[src/rtl/qualidade_pkg.sv]
// Shared types and LED codes for the colour-quality inspection station.
package qualidade_pkg;

    typedef enum logic [1:0] {
        REPOUSO,
        AVALIACAO,
        AVALIADO,
        ERRO
    } estado_t;

    localparam logic [1:0] LED_OFF      = 2'b00;
    localparam logic [1:0] LED_VERDE    = 2'b01;
    localparam logic [1:0] LED_VERMELHO = 2'b10;
    localparam logic [1:0] LED_ERRO     = 2'b11;

endpackage

[src/rtl/contador_sat.sv]
// Saturating up-counter with synchronous clear; reset and clear beat increment.
module contador_sat #(
    parameter int W = 8
) (
    input  logic         clk,
    input  logic         rst,
    input  logic         clr,
    input  logic         inc,
    output logic [W-1:0] q
);

    always_ff @(posedge clk) begin
        if (rst) begin
            q <= '0;
        end else if (clr) begin
            q <= '0;
        end else if (inc && (q != '1)) begin
            q <= q + W'(1);
        end
    end

endmodule

[src/rtl/qualidade_param.sv]
// Per-item colour inspection: majority vote over N_AMOSTRAS samples with a timeout,
// plus saturating approved/rejected/error statistics.
module qualidade_param
    import qualidade_pkg::*;
#(
    parameter int N_AMOSTRAS     = 3,
    parameter int TIMEOUT_CICLOS = 16,
    parameter int CNT_W          = 8
) (
    input  logic             clk,
    input  logic             rst,
    input  logic             presenca,
    input  logic             rgb,
    input  logic             rgb_valido,
    input  logic             clr_cnt,
    output logic [1:0]       leds,
    output logic             fim,
    output logic [CNT_W-1:0] cnt_aprov,
    output logic [CNT_W-1:0] cnt_reprov,
    output logic [CNT_W-1:0] cnt_erro
);

    localparam int AM_W = $clog2(N_AMOSTRAS + 1);
    localparam int TO_W = $clog2(TIMEOUT_CICLOS);
    localparam logic [AM_W-1:0] AM_ULT  = AM_W'(N_AMOSTRAS - 1);
    localparam logic [AM_W-1:0] MAIORIA = AM_W'(N_AMOSTRAS / 2);
    localparam logic [TO_W-1:0] TO_ULT  = TO_W'(TIMEOUT_CICLOS - 1);

    estado_t         estado, estado_nxt;
    logic [AM_W-1:0] amostras, amostras_nxt;
    logic [AM_W-1:0] uns, uns_nxt, uns_fim;
    logic [TO_W-1:0] tmo, tmo_nxt;
    logic [1:0]      leds_nxt;
    logic            fim_nxt;

    always_ff @(posedge clk) begin
        if (rst) begin
            estado   <= REPOUSO;
            amostras <= '0;
            uns      <= '0;
            tmo      <= '0;
            leds     <= LED_OFF;
            fim      <= 1'b0;
        end else begin
            estado   <= estado_nxt;
            amostras <= amostras_nxt;
            uns      <= uns_nxt;
            tmo      <= tmo_nxt;
            leds     <= leds_nxt;
            fim      <= fim_nxt;
        end
    end

    always_comb begin
        estado_nxt   = estado;
        amostras_nxt = amostras;
        uns_nxt      = uns;
        tmo_nxt      = tmo;
        leds_nxt     = leds;
        fim_nxt      = 1'b0;
        // ones count including the sample offered this cycle
        uns_fim      = uns + AM_W'(rgb);

        case (estado)
            REPOUSO: begin
                leds_nxt = LED_OFF;
                if (presenca) begin
                    estado_nxt   = AVALIACAO;
                    amostras_nxt = '0;
                    uns_nxt      = '0;
                    tmo_nxt      = '0;
                end
            end
            AVALIACAO: begin
                leds_nxt = LED_OFF;
                if (!presenca) begin
                    estado_nxt = REPOUSO;
                end else if (rgb_valido && (amostras == AM_ULT)) begin
                    // final sample outranks a coincident timeout
                    estado_nxt = AVALIADO;
                    fim_nxt    = 1'b1;
                    leds_nxt   = (uns_fim > MAIORIA) ? LED_VERDE : LED_VERMELHO;
                end else if (tmo == TO_ULT) begin
                    estado_nxt = ERRO;
                    fim_nxt    = 1'b1;
                    leds_nxt   = LED_ERRO;
                end else begin
                    tmo_nxt = tmo + TO_W'(1);
                    if (rgb_valido) begin
                        amostras_nxt = amostras + AM_W'(1);
                        uns_nxt      = uns_fim;
                    end
                end
            end
            AVALIADO, ERRO: begin
                if (!presenca) begin
                    estado_nxt = REPOUSO;
                    leds_nxt   = LED_OFF;
                end
            end
            default: begin
                estado_nxt = REPOUSO;
                leds_nxt   = LED_OFF;
            end
        endcase
    end

    logic inc_aprov, inc_reprov, inc_erro;
    assign inc_aprov  = fim && (leds == LED_VERDE);
    assign inc_reprov = fim && (leds == LED_VERMELHO);
    assign inc_erro   = fim && (leds == LED_ERRO);

    contador_sat #(.W(CNT_W)) u_cnt_aprov (
        .clk (clk),
        .rst (rst),
        .clr (clr_cnt),
        .inc (inc_aprov),
        .q   (cnt_aprov)
    );

    contador_sat #(.W(CNT_W)) u_cnt_reprov (
        .clk (clk),
        .rst (rst),
        .clr (clr_cnt),
        .inc (inc_reprov),
        .q   (cnt_reprov)
    );

    contador_sat #(.W(CNT_W)) u_cnt_erro (
        .clk (clk),
        .rst (rst),
        .clr (clr_cnt),
        .inc (inc_erro),
        .q   (cnt_erro)
    );

endmodule

[config.mk]
export PLATFORM = ihp-sg13g2
export DESIGN_NAME = qualidade_param
export DESIGN_NICKNAME = d
export VERILOG_FILES = /design/src/rtl/qualidade_pkg.sv /design/src/rtl/contador_sat.sv /design/src/rtl/qualidade_param.sv
export SDC_FILE = /design/constraint.sdc
export NUM_CORES = 1
export LEC_CHECK = 0
export ABC_AREA = 1
export BUFFER_PORTS_ARGS = -buffer_cell sg13g2_buf_2
export CAP_MARGIN = 10
export CORE_MARGIN = 18
export CORE_UTILIZATION = 39
export DETAILED_ROUTE_END_ITERATION = 8
export PLACE_DENSITY_LB_ADDON = 0.1
export SLEW_MARGIN = 20
export SYNTH_ARGS = -nofsm -noshare
export SYNTH_HDL_FRONTEND = slang
export SYNTH_SLANG_ARGS = --single-unit
[constraint.sdc]
create_clock -name clk -period 3.2 [get_ports clk]
set_input_delay 0.64 -clock clk [delete_from_list [all_inputs] [get_ports clk]]
set_output_delay 0.64 -clock clk [all_outputs]
set_load 0.05 [all_outputs]
==> impl_metrics.env, run 1 <==
export IMPL_drv_max_cap_violation_count=0
export IMPL_grt_max_degree=9
export IMPL_power_share_sequential_pct=71.9
export IMPL_timing_hold_ws_ns=0.285
export IMPL_multi_input_comb_area_um2=1640
export IMPL_grt_overflow_total=0
export IMPL_cts_hold_fix_buffers=0
export IMPL_floorplan_die_area_um2=17600
export IMPL_worst_ep_required_time_ns=3.30
export IMPL_yosys_warnings=1
export IMPL_grt_antenna_before_repair=0
export IMPL_ant_nets=0
export IMPL_slew_violations=0
export IMPL_num_vias=1719
export IMPL_finalWeightedCongestion=0.490
export IMPL_drv_fanout=0
export IMPL_via_per_inst=5.21
export IMPL_netlist_area_um2=3650
export IMPL_synth_seq_area_share_pct=49.7
export IMPL_irDropWorstVdd_mv=1.14
export IMPL_core_region_area_um2=9120
export IMPL_floorplan_die_width_um=133
export IMPL_final_hold_viol_count=0
export IMPL_worst_setup_hold_path_clk_slew_ns=0.04
export IMPL_clk_path_buf_depth=2
export IMPL_ys_flop_type="sg13g2_dfrbpq_1"
export IMPL_syn_instance_count=249
export IMPL_min_period_over_period_pct=41.3
export IMPL_floorplan_initialDensity_pct=40.0
export IMPL_worst_slew_pin_transition_ns=0.398
export IMPL_pwr_share_comb_pct=3.7
export IMPL_p_sw_share_pct=15.1
export IMPL_first_global_vias=1734
export IMPL_timing_hold_worst_endpoint="tmo[3]$_SDFFE_PP0P_"
export IMPL_ys_seq_elements=37
export IMPL_period_needed_ns=1.32
export IMPL_remaining_drc_errors=0
export IMPL_layout_cell_area_non_filler_um2=4350
export IMPL_fin_setup_tns_ns=0
export IMPL_final_cell_mix="37 x sg13g2_nand2_1, 37 x sg13g2_dfrbpq_1, 37 x sg13g2_tiehi"
export IMPL_detail_route_wirelength_um=6100
export IMPL_final_seq_area_um2=1810
export IMPL_unrepaired_setup_endpoints_after_global_routing="no"
export IMPL_clockPowerShare_pct=24.4
export IMPL_top_level_port_count=33
export IMPL_post_route_cells_drive_above_1_share_pct=17.9
export IMPL_internal_power_w=0.000746
export IMPL_drt_first_pass_iters=4
export IMPL_std_cell_rows=25
export IMPL_worstHoldPathType="reg -> reg"
export IMPL_average_wire_per_cell_in_the_routed_design_um=18.5
export IMPL_power_leakage_nw=306
export IMPL_diodes_inserted=0
export IMPL_area_growth_pct=19.2
export IMPL_min_path_cells=2
export IMPL_fillCellCount=577
export IMPL_status="completed"
export IMPL_cts_sinks=37
export IMPL_tritoncts_clock_tree="done"
export IMPL_clk_insertion_delay_late_ns=0.23
export IMPL_timing_clock_skew_ns=0.00380
export IMPL_total_power_w=0.000880
export IMPL_rr_startpoint="u_cnt_erro.q[0]$_SDFFE_PP0P_"
export IMPL_htreeDepth=3
export IMPL_ctsRootBufferMaster="sg13g2_buf_4"
export IMPL_hold_start="tmo[3]$_SDFFE_PP0P_"
export IMPL_timing_critical_path_fanout_max=8
export IMPL_postCtsSetupRepairBufs=0
export IMPL_critical_path_endpoint_type="flop"
export IMPL_worstRegToRegCells=6
export IMPL_synth_avg_cell_area_um2=14.7
export IMPL_worstSetupStartpointType="flop"
export IMPL_layout_nets=335
export IMPL_numPortBuffers=32
export IMPL_tap_cell_count=0
export IMPL_cts_resized=0
export IMPL_timing_reg2reg_setup_slack_ns=1.88
export IMPL_power_density_nw_per_um2=202
export IMPL_detailed_place_hpwl_um=4710
export IMPL_combined_global_route_utilization_of_all_metal_layers_pct=5.19
export IMPL_reported_net_switching_power_w=0.000133
export IMPL_maxSlewHeadroom_pct=84.1
export IMPL_grt_first_pass_wirelength_um=10100
export IMPL_critical_path_class="reg -> reg"
export IMPL_yosys_cell_types_count=25
export IMPL_cts_buffer_count=9
export IMPL_drt_iter0_markers=73
export IMPL_report_final_setup_viol=0
export IMPL_critical_path_arrival_ns=1.42
export IMPL_placed_cell_area_um2=4210
export IMPL_max_clock_freq_mhz=756
export IMPL_die_height_um=133
export IMPL_worst_flop_to_flop_path_endpoint="u_cnt_erro.q[3]$_SDFFE_PP0P_"
cells in the mapped netlist, types with 2 or more instances:
cell | n | area, um2
sg13g2_nor2b_1 | 7 | 63.5
sg13g2_xnor2_1 | 9 | 131
sg13g2_buf_2 | 2 | 18.1
sg13g2_nand4_1 | 2 | 21.8
sg13g2_nand3b_1 | 2 | 25.4
sg13g2_a22oi_1 | 3 | 32.5
sg13g2_xor2_1 | 3 | 43.5
sg13g2_nand2_1 | 37 | 269
sg13g2_nor3_2 | 5 | 81.6
sg13g2_inv_2 | 2 | 14.5
sg13g2_nand2b_1 | 2 | 18.1
sg13g2_nor2b_2 | 2 | 25.4
sg13g2_nand3_1 | 24 | 218
sg13g2_inv_1 | 27 | 147
sg13g2_nor3_1 | 9 | 81.6
sg13g2_buf_1 | 2 | 14.5
sg13g2_a21oi_1 | 26 | 236
sg13g2_o21ai_1 | 6 | 54.4
sg13g2_nor2_1 | 31 | 225
sg13g2_dfrbpq_1 | 37 | 1810
sg13g2_nand2_2 | 7 | 76.2
registers in the layout (all words and copies together), names as in the netlist:
signal          cells
amostras            2
leds                2
u_cnt_aprov.q       8
fim                 1
u_cnt_reprov.q      8
uns                 2
tmo                 4
u_cnt_erro.q        8
estado              2
layer usage:
| metal | share of wire (%) | wire [um] | GRT usage (%) | up-vias |
|---|---|---|---|---|
| Metal5 | 0 | 0 | 0 | - |
| Metal2 | 54 | 3290 | 12.8 | 751 |
| Metal3 | 46 | 2790 | 8.50 | 7 |
| Metal1 | - | - | - | 961 |
| Metal4 | 0.28 | 17 | 0 | 0 |
cells by family after synthesis:
group / count (synthesis) / share of synthesized area, %
and+or+nand+nor: 131 / 31.2
AOI/OAI and AO/OA: 35 / 8.84
buffers and inverters: 33 / 5.32
xor gates and xnor gates: 12 / 4.77
DFF: 37 / 49.7
other: 1 / 0.199
metrics by stage:
step / cells / util, % / setup slack (ns)
after floorplan: 285 / - / 1.89
after global placement: 318 / 46.1 / 1.73
after detailed placement: 318 / 46.1 / 1.68
after CTS: 330 / 47.7 / 1.86
after global routing: 330 / 47.7 / 1.64
final: 330 / 47.7 / 1.88
critical path: stages (launching register included):
cell and delay [ns]:
sg13g2_dfrbpq_1 0.24, sg13g2_nand3_1 0.18, sg13g2_nor3_2 0.14, sg13g2_nand4_1 0.37, sg13g2_nand2_2 0.12, sg13g2_nand2_1 0.07
sg13g2_a21oi_1 0.08
final cells by class:
type	instances	area share, %
Clock buffer	9	3.00
Clock inverter	3	0.375
Inverter	29	3.71
Multi-Input combinational cell	178	37.6
Sequential cell	37	41.6
Tie cell	37	6.17
Timing Repair Buffer	37	7.50
power by group through the flow:
| stage | Sequential [W] | Combinational [W] | Clock (W) |
|---|---|---|---|
| 2_1_floorplan | 0.000639 | 0.0000247 | 0 |
| 3_3_place_gp | 0.000640 | 0.0000318 | 0 |
| 3_5_place_dp | 0.000640 | 0.0000321 | 0 |
| 4_1_cts | 0.000632 | 0.0000322 | 0.000225 |
| 5_1_grt | 0.000632 | 0.0000374 | 0.000246 |
| 6_report | 0.000633 | 0.0000324 | 0.000215 |
how the worst max path moves through the flow:
stage,startpoint,endpoint,slack [ns],cells past startpoint
2_1_floorplan,rgb_valido,amostras[1]$_SDFFE_PP0P_,1.89,7
3_3_place_gp,rgb_valido,amostras[1]$_SDFFE_PP0P_,1.73,8
3_5_place_dp,rst,u_cnt_aprov.q[0]$_SDFFE_PP0P_,1.68,5
4_1_cts,u_cnt_erro.q[1]$_SDFFE_PP0P_,u_cnt_erro.q[3]$_SDFFE_PP0P_,1.86,6
5_1_grt,u_cnt_erro.q[1]$_SDFFE_PP0P_,u_cnt_erro.q[3]$_SDFFE_PP0P_,1.64,6
6_report,u_cnt_erro.q[0]$_SDFFE_PP0P_,u_cnt_erro.q[3]$_SDFFE_PP0P_,1.88,6
No activity file was read; power rests on OpenSTA's default activity.
==> run 2: changes to the inputs <==
==> constraint.sdc (replaced) <==
create_clock -name clk -period 1.4 [get_ports clk]
set_input_delay 0.28 -clock clk [delete_from_list [all_inputs] [get_ports clk]]
set_output_delay 0.28 -clock clk [all_outputs]
set_load 0.05 [all_outputs]
==> run 2 against run 1 <==
Net effect: maximum frequency is 12% higher; die area stayed put; via count is 0.81% lower; critical endpoint is now u_cnt_reprov.q[1]$_SDFFE_PP0P_; largest power group unchanged.
==> impl_metrics.env, run 2 (synthesis gave the netlist of run 1 again) <==
export IMPL_status="completed"
export IMPL_die_height_um=133
export IMPL_pwr_share_comb_pct=3.8
export IMPL_worstSetupStartpoint="u_cnt_reprov.q[2]$_SDFFE_PP0P_"
export IMPL_via_per_inst=5.10
export IMPL_hold_start="rst"
export IMPL_p_sw_share_pct=15.0
export IMPL_internal_power_w=0.00171
export IMPL_ctsRootBufferMaster="sg13g2_buf_4"
export IMPL_reported_net_switching_power_w=0.000301
export IMPL_max_clock_freq_mhz=844
export IMPL_critical_path_endpoint_type="flop"
export IMPL_combined_global_route_utilization_of_all_metal_layers_pct=5.09
export IMPL_num_vias=1705
export IMPL_worst_setup_hold_path_clk_slew_ns=0.04
export IMPL_drv_max_cap_violation_count=0
export IMPL_clk_insertion_delay_late_ns=0.23
export IMPL_average_wire_per_cell_in_the_routed_design_um=18.3
export IMPL_timing_hold_ws_ns=0.266
export IMPL_worst_ep_required_time_ns=1.51
export IMPL_slew_violations=0
export IMPL_timing_reg2reg_setup_slack_ns=0.22
export IMPL_worst_path_max_delay_cell="sg13g2_dfrbpq_1"
export IMPL_final_cell_mix="37 x sg13g2_nand2_1, 37 x sg13g2_dfrbpq_1, 37 x sg13g2_tiehi"
export IMPL_ant_nets=0
export IMPL_tap_cell_count=0
export IMPL_critical_path_cell_chain="nand3_1, nor3_2, nand3_1, nand2_2, nand2_2, nand2_2, nor2b_2"
export IMPL_floorplan_initialDensity_pct=40.0
export IMPL_tritoncts_clock_tree="done"
export IMPL_cts_sinks=37
export IMPL_area_growth_pct=20.0
export IMPL_first_global_vias=1683
export IMPL_timing_critical_path_slowest_cell_delay_ns=0.22
export IMPL_fillCellCount=573
export IMPL_floorplan_die_area_um2=17600
export IMPL_worstRegToRegCells=7
export IMPL_cts_buffer_count=9
export IMPL_min_period_over_period_pct=84.6
export IMPL_drv_fanout=0
export IMPL_cts_hold_fix_buffers=0
export IMPL_critical_path_cell_count=7
export IMPL_std_cell_rows=25
export IMPL_numPortBuffers=32
export IMPL_timing_clock_skew_ns=0.00496
export IMPL_critical_path_arrival_ns=1.29
export IMPL_maxSlewHeadroom_pct=90.1
export IMPL_layout_nets=339
export IMPL_finalWeightedCongestion=0.495
export IMPL_fin_setup_tns_ns=0
export IMPL_detailed_place_hpwl_um=4730
export IMPL_number_of_non_filler_instances_in_the_completed_layout=334
export IMPL_top_level_port_count=33
export IMPL_diodes_inserted=0
export IMPL_cts_resized=0
export IMPL_postCtsSetupRepairBufs=0
export IMPL_period_needed_ns=1.18
export IMPL_irDropWorstVdd_mv=3.46
export IMPL_core_region_area_um2=9120
export IMPL_floorplan_die_width_um=133
export IMPL_reg_top3="u_cnt_aprov.q: 8 flops, u_cnt_erro.q: 8 flops, u_cnt_reprov.q: 8 flops"
export IMPL_htreeDepth=3
export IMPL_grt_antenna_before_repair=0
export IMPL_worstHoldPathType="in -> reg"
export IMPL_power_leakage_nw=304
export IMPL_worstSetupStartpointType="flop"
export IMPL_grt_max_degree=9
export IMPL_worstPathBufferInverterCount=0
export IMPL_remaining_drc_errors=0
export IMPL_dp_cells=322
export IMPL_unrepaired_setup_endpoints_after_global_routing="no"
export IMPL_final_hold_viol_count=0
export IMPL_detail_route_wirelength_um=6100
export IMPL_worst_slew_pin_transition_ns=0.248
export IMPL_critPathTopFamily="simple AND/OR/NAND/NOR gates"
export IMPL_post_route_cells_drive_above_1_share_pct=17.7
export IMPL_power_density_nw_per_um2=458
export IMPL_power_share_sequential_pct=72.0
export IMPL_total_power_w=0.00201
export IMPL_utilization_pct=48.1
export IMPL_worst_flop_to_flop_path_endpoint="u_cnt_reprov.q[1]$_SDFFE_PP0P_"
export IMPL_report_final_setup_viol=0
export IMPL_rr_startpoint="u_cnt_reprov.q[2]$_SDFFE_PP0P_"
export IMPL_timing_critical_path_fanout_max=6
export IMPL_clockPowerShare_pct=24.2
export IMPL_drt_first_pass_iters=4
export IMPL_crit_path_to="u_cnt_reprov.q[1]$_SDFFE_PP0P_"
export IMPL_path_common_cell="sg13g2_nand2_2"
export IMPL_grt_first_pass_wirelength_um=9850
export IMPL_drt_iter0_markers=45
export IMPL_clk_path_buf_depth=2
export IMPL_critical_path_class="reg -> reg"
export IMPL_grt_overflow_total=0
## run 2: worst min-delay path by stage
stage                                         to  slack (ns)  depth (start not counted)
final                     estado[0]$_SDFFE_PP0P_        0.27                          2
after global routing         tmo[1]$_SDFFE_PP0P_        0.25                          2
after CTS                 estado[0]$_SDFFE_PP0P_        0.25                          2
after detailed placement     tmo[3]$_SDFFE_PP0P_        0.28                          2
after global placement       tmo[3]$_SDFFE_PP0P_        0.28                          2
after floorplan              tmo[3]$_SDFFE_PP0P_        0.26                          2
## run 2: worst register-to-register path, delay by kind of cell, from the launching register on
kind / cells / stage delay, ns
DFF: 1 / 0.22
and+or+nand+nor: 7 / 0.84
## run 2: cell type report
| cell class | count | area (um2) | share of cell area (%) |
|---|---|---|---|
| tie cells | 37 | 269 | 6.13 |
| multi-input cells | 178 | 1640 | 37.3 |
| repair buffers | 41 | 356 | 8.12 |
| inverters | 29 | 161 | 3.69 |
| clock buffers | 9 | 131 | 2.98 |
| clock inverters | 3 | 16.3 | 0.373 |
| flip-flops and latches | 37 | 1810 | 41.4 |
## run 2: metrics by stage
step / worst slack (ns) / instance area [um2]
final: 0.215 / 4380
after global routing: 0.0853 / 4380
after CTS: 0.229 / 4380
after detailed placement: 0.242 / 4230
after global placement: 0.253 / 4230
after floorplan: 0.179 / 3910
## run 2: power by group through the flow
stage	registers, W	logic, W	clock network (W)
after floorplan	0.00146	0.0000564	0
after global placement	0.00146	0.0000746	0
after detailed placement	0.00146	0.0000743	0
after CTS	0.00144	0.0000745	0.000514
after global routing	0.00144	0.0000857	0.000565
final	0.00145	0.0000761	0.000486
## run 2: routing by layer
metal / global-route usage (%) / vias up / wire length (um)
Metal1: - / 968 / -
Metal2: 12.6 / 719 / 3260
Metal3: 8.26 / 18 / 2760
Metal4: 0 / 0 / 67
Metal5: 0 / - / 0
==> run 3: changes to the inputs <==
==> constraint.sdc (replaced) <==
create_clock -name clk -period 1 [get_ports clk]
set_input_delay 0.2 -clock clk [delete_from_list [all_inputs] [get_ports clk]]
set_output_delay 0.2 -clock clk [all_outputs]
set_load 0.05 [all_outputs]
==> run 3 against run 2 <==
Net effect: the run now ends with setup timing unresolved; global-route usage rose by 0.13 points; critical path depth is 1 higher; combinational power rose by 70%; worst setup slack worse by 0.23 ns; largest power group unchanged; highest routed layer unchanged.
==> impl_metrics.env, run 3 (synthesis gave the netlist of run 1 again) <==
export IMPL_status="finished with violations"
export IMPL_violations="setup timing"
export IMPL_drv_max_cap_violation_count=0
export IMPL_htreeDepth=3
export IMPL_remaining_drc_errors=0
export IMPL_worst_setup_hold_path_clk_slew_ns=0.05
export IMPL_min_period_over_period_pct=101
export IMPL_die_height_um=133
export IMPL_final_hold_viol_count=0
export IMPL_critical_path_class="reg -> reg"
export IMPL_clk_insertion_delay_late_ns=0.22
export IMPL_timing_clock_skew_ns=0.00465
export IMPL_layout_nets=385
export IMPL_cts_hold_fix_buffers=0
export IMPL_average_wire_per_cell_in_the_routed_design_um=17.1
export IMPL_max_clock_freq_mhz=988
export IMPL_floorplan_initialDensity_pct=40.0
export IMPL_detailed_place_hpwl_um=4790
export IMPL_drt_iter0_markers=66
export IMPL_power_density_nw_per_um2=587
export IMPL_report_final_setup_viol=2
export IMPL_post_route_cells_drive_above_1_share_pct=29.7
export IMPL_top_level_port_count=33
export IMPL_critical_path_endpoint_type="flop"
export IMPL_numPortBuffers=32
export IMPL_cts_sinks=37
export IMPL_slew_violations=0
export IMPL_drv_fanout=0
export IMPL_utilization_pct=54.2
export IMPL_timing_hold_ws_ns=0.171
export IMPL_clk_path_buf_depth=2
export IMPL_timing_critical_path_fanout_max=5
export IMPL_final_cell_mix="52 x sg13g2_buf_1, 37 x sg13g2_tiehi, 37 x sg13g2_buf_2"
export IMPL_finalWeightedCongestion=0.502
export IMPL_worst_ep_required_time_ns=1.11
export IMPL_core_region_area_um2=9120
export IMPL_worstSetupStartpointType="flop"
export IMPL_ctsRootBufferMaster="sg13g2_buf_4"
export IMPL_irDropWorstVdd_mv=6.76
export IMPL_grt_overflow_total=0
export IMPL_floorplan_die_width_um=133
export IMPL_cts_buffer_count=9
export IMPL_detail_route_wirelength_um=6550
export IMPL_first_global_vias=1929
export IMPL_area_growth_pct=35.4
export IMPL_grt_max_degree=9
export IMPL_tritoncts_clock_tree="done"
export IMPL_critical_path_arrival_ns=1.12
export IMPL_worst_slew_pin_transition_ns=0.194
export IMPL_unrepaired_setup_endpoints_after_global_routing="yes"
export IMPL_reg_top3="u_cnt_aprov.q: 8 flops, u_cnt_erro.q: 8 flops, u_cnt_reprov.q: 8 flops"
export IMPL_diodes_inserted=0
export IMPL_tap_cell_count=0
export IMPL_drt_first_pass_iters=4
export IMPL_via_per_inst=4.99
export IMPL_std_cell_rows=25
export IMPL_ant_nets=0
export IMPL_place_worst_setup_slack_ns=-0.0332
export IMPL_grt_first_pass_wirelength_um=10400
export IMPL_power_leakage_nw=276
export IMPL_period_needed_ns=1.01
export IMPL_maxSlewHeadroom_pct=92.3
export IMPL_timing_final_ws_setup_ns=-0.0118
export IMPL_grt_antenna_before_repair=0
export IMPL_floorplan_die_area_um2=17600
export IMPL_most_frequent_standard_cell_in_the_layout_excluding_fill_and_tap_cells="sg13g2_buf_1"
export IMPL_num_vias=1916
export IMPL_worstHoldPathType="in -> reg"
export IMPL_combined_global_route_utilization_of_all_metal_layers_pct=5.22
-- run 3: stage by stage --
stage / instance area [um2] / instances / setup TNS, ns / power (W)
floorplan: 3950 / 285 / -0.928 / 0.00213
global placement: 4510 / 351 / -0.102 / 0.00217
detailed placement: 4510 / 351 / -0.0954 / 0.00217
CTS: 4720 / 371 / 0 / 0.00293
global route: 4940 / 384 / -1.47 / 0.00304
finish: 4940 / 384 / -0.0136 / 0.00290
-- run 3: power by group --
part / switching, W / internal (W)
Combinational: 0.0000799 / 0.0000487
Clock: 0.000365 / 0.000384
Sequential: 0.00000735 / 0.00202
Total: 0.000452 / 0.00245
-- run 3: worst paths after layout --
path	cells past startpoint	to	start	slack [ns]
hold reg to reg	2	tmo[3]$_SDFFE_PP0P_	tmo[3]$_SDFFE_PP0P_	0.30
setup reg to reg	8	u_cnt_reprov.q[0]$_SDFFE_PP0P_	u_cnt_reprov.q[2]$_SDFFE_PP0P_	-0.01
hold / removal	3	estado[1]$_SDFFE_PP0P_	presenca	0.17
setup / recovery	8	u_cnt_reprov.q[0]$_SDFFE_PP0P_	u_cnt_reprov.q[2]$_SDFFE_PP0P_	-0.01
-- run 3: timing repair --
action / CTS / global route
setup endpoints to repair: 4 / 37
resized for setup: 0 / 34
pin swaps: 1 / 12
cloned: 0 / 0
setup buffers: 4 / 14
-- run 3: layout make-up --
class                           count  area, um2
Multi-Input combinational cell    178       1780
Tie cell                           37        269
Sequential cell                    37       1840
Clock inverter                      3       16.3
Inverter                           29        165
Timing Repair Buffer               87        722
Fill cell                         549       4170
Clock buffer                       13        160
-- run 3: worst max-delay path, stage by stage (launching register included) --
cell	delay (ns)
sg13g2_dfrbpq_2	0.19
sg13g2_nand3_1	0.13
sg13g2_nor3_2	0.13
sg13g2_buf_1	0.10
sg13g2_nand4_1	0.08
sg13g2_buf_2	0.12
sg13g2_nand3_1	0.05
sg13g2_nand2_1	0.05
sg13g2_nor2_1	0.05
-- run 3: layer usage --
layer | up-vias | wire (um) | part of all wire, % | track usage [%]
Metal1 | 1068 | - | - | -
Metal2 | 827 | 3470 | 53 | 12.4
Metal3 | 21 | 2960 | 45 | 8.90
Metal4 | 0 | 119 | 1.8 | 0
Metal5 | - | 0 | 0 | 0
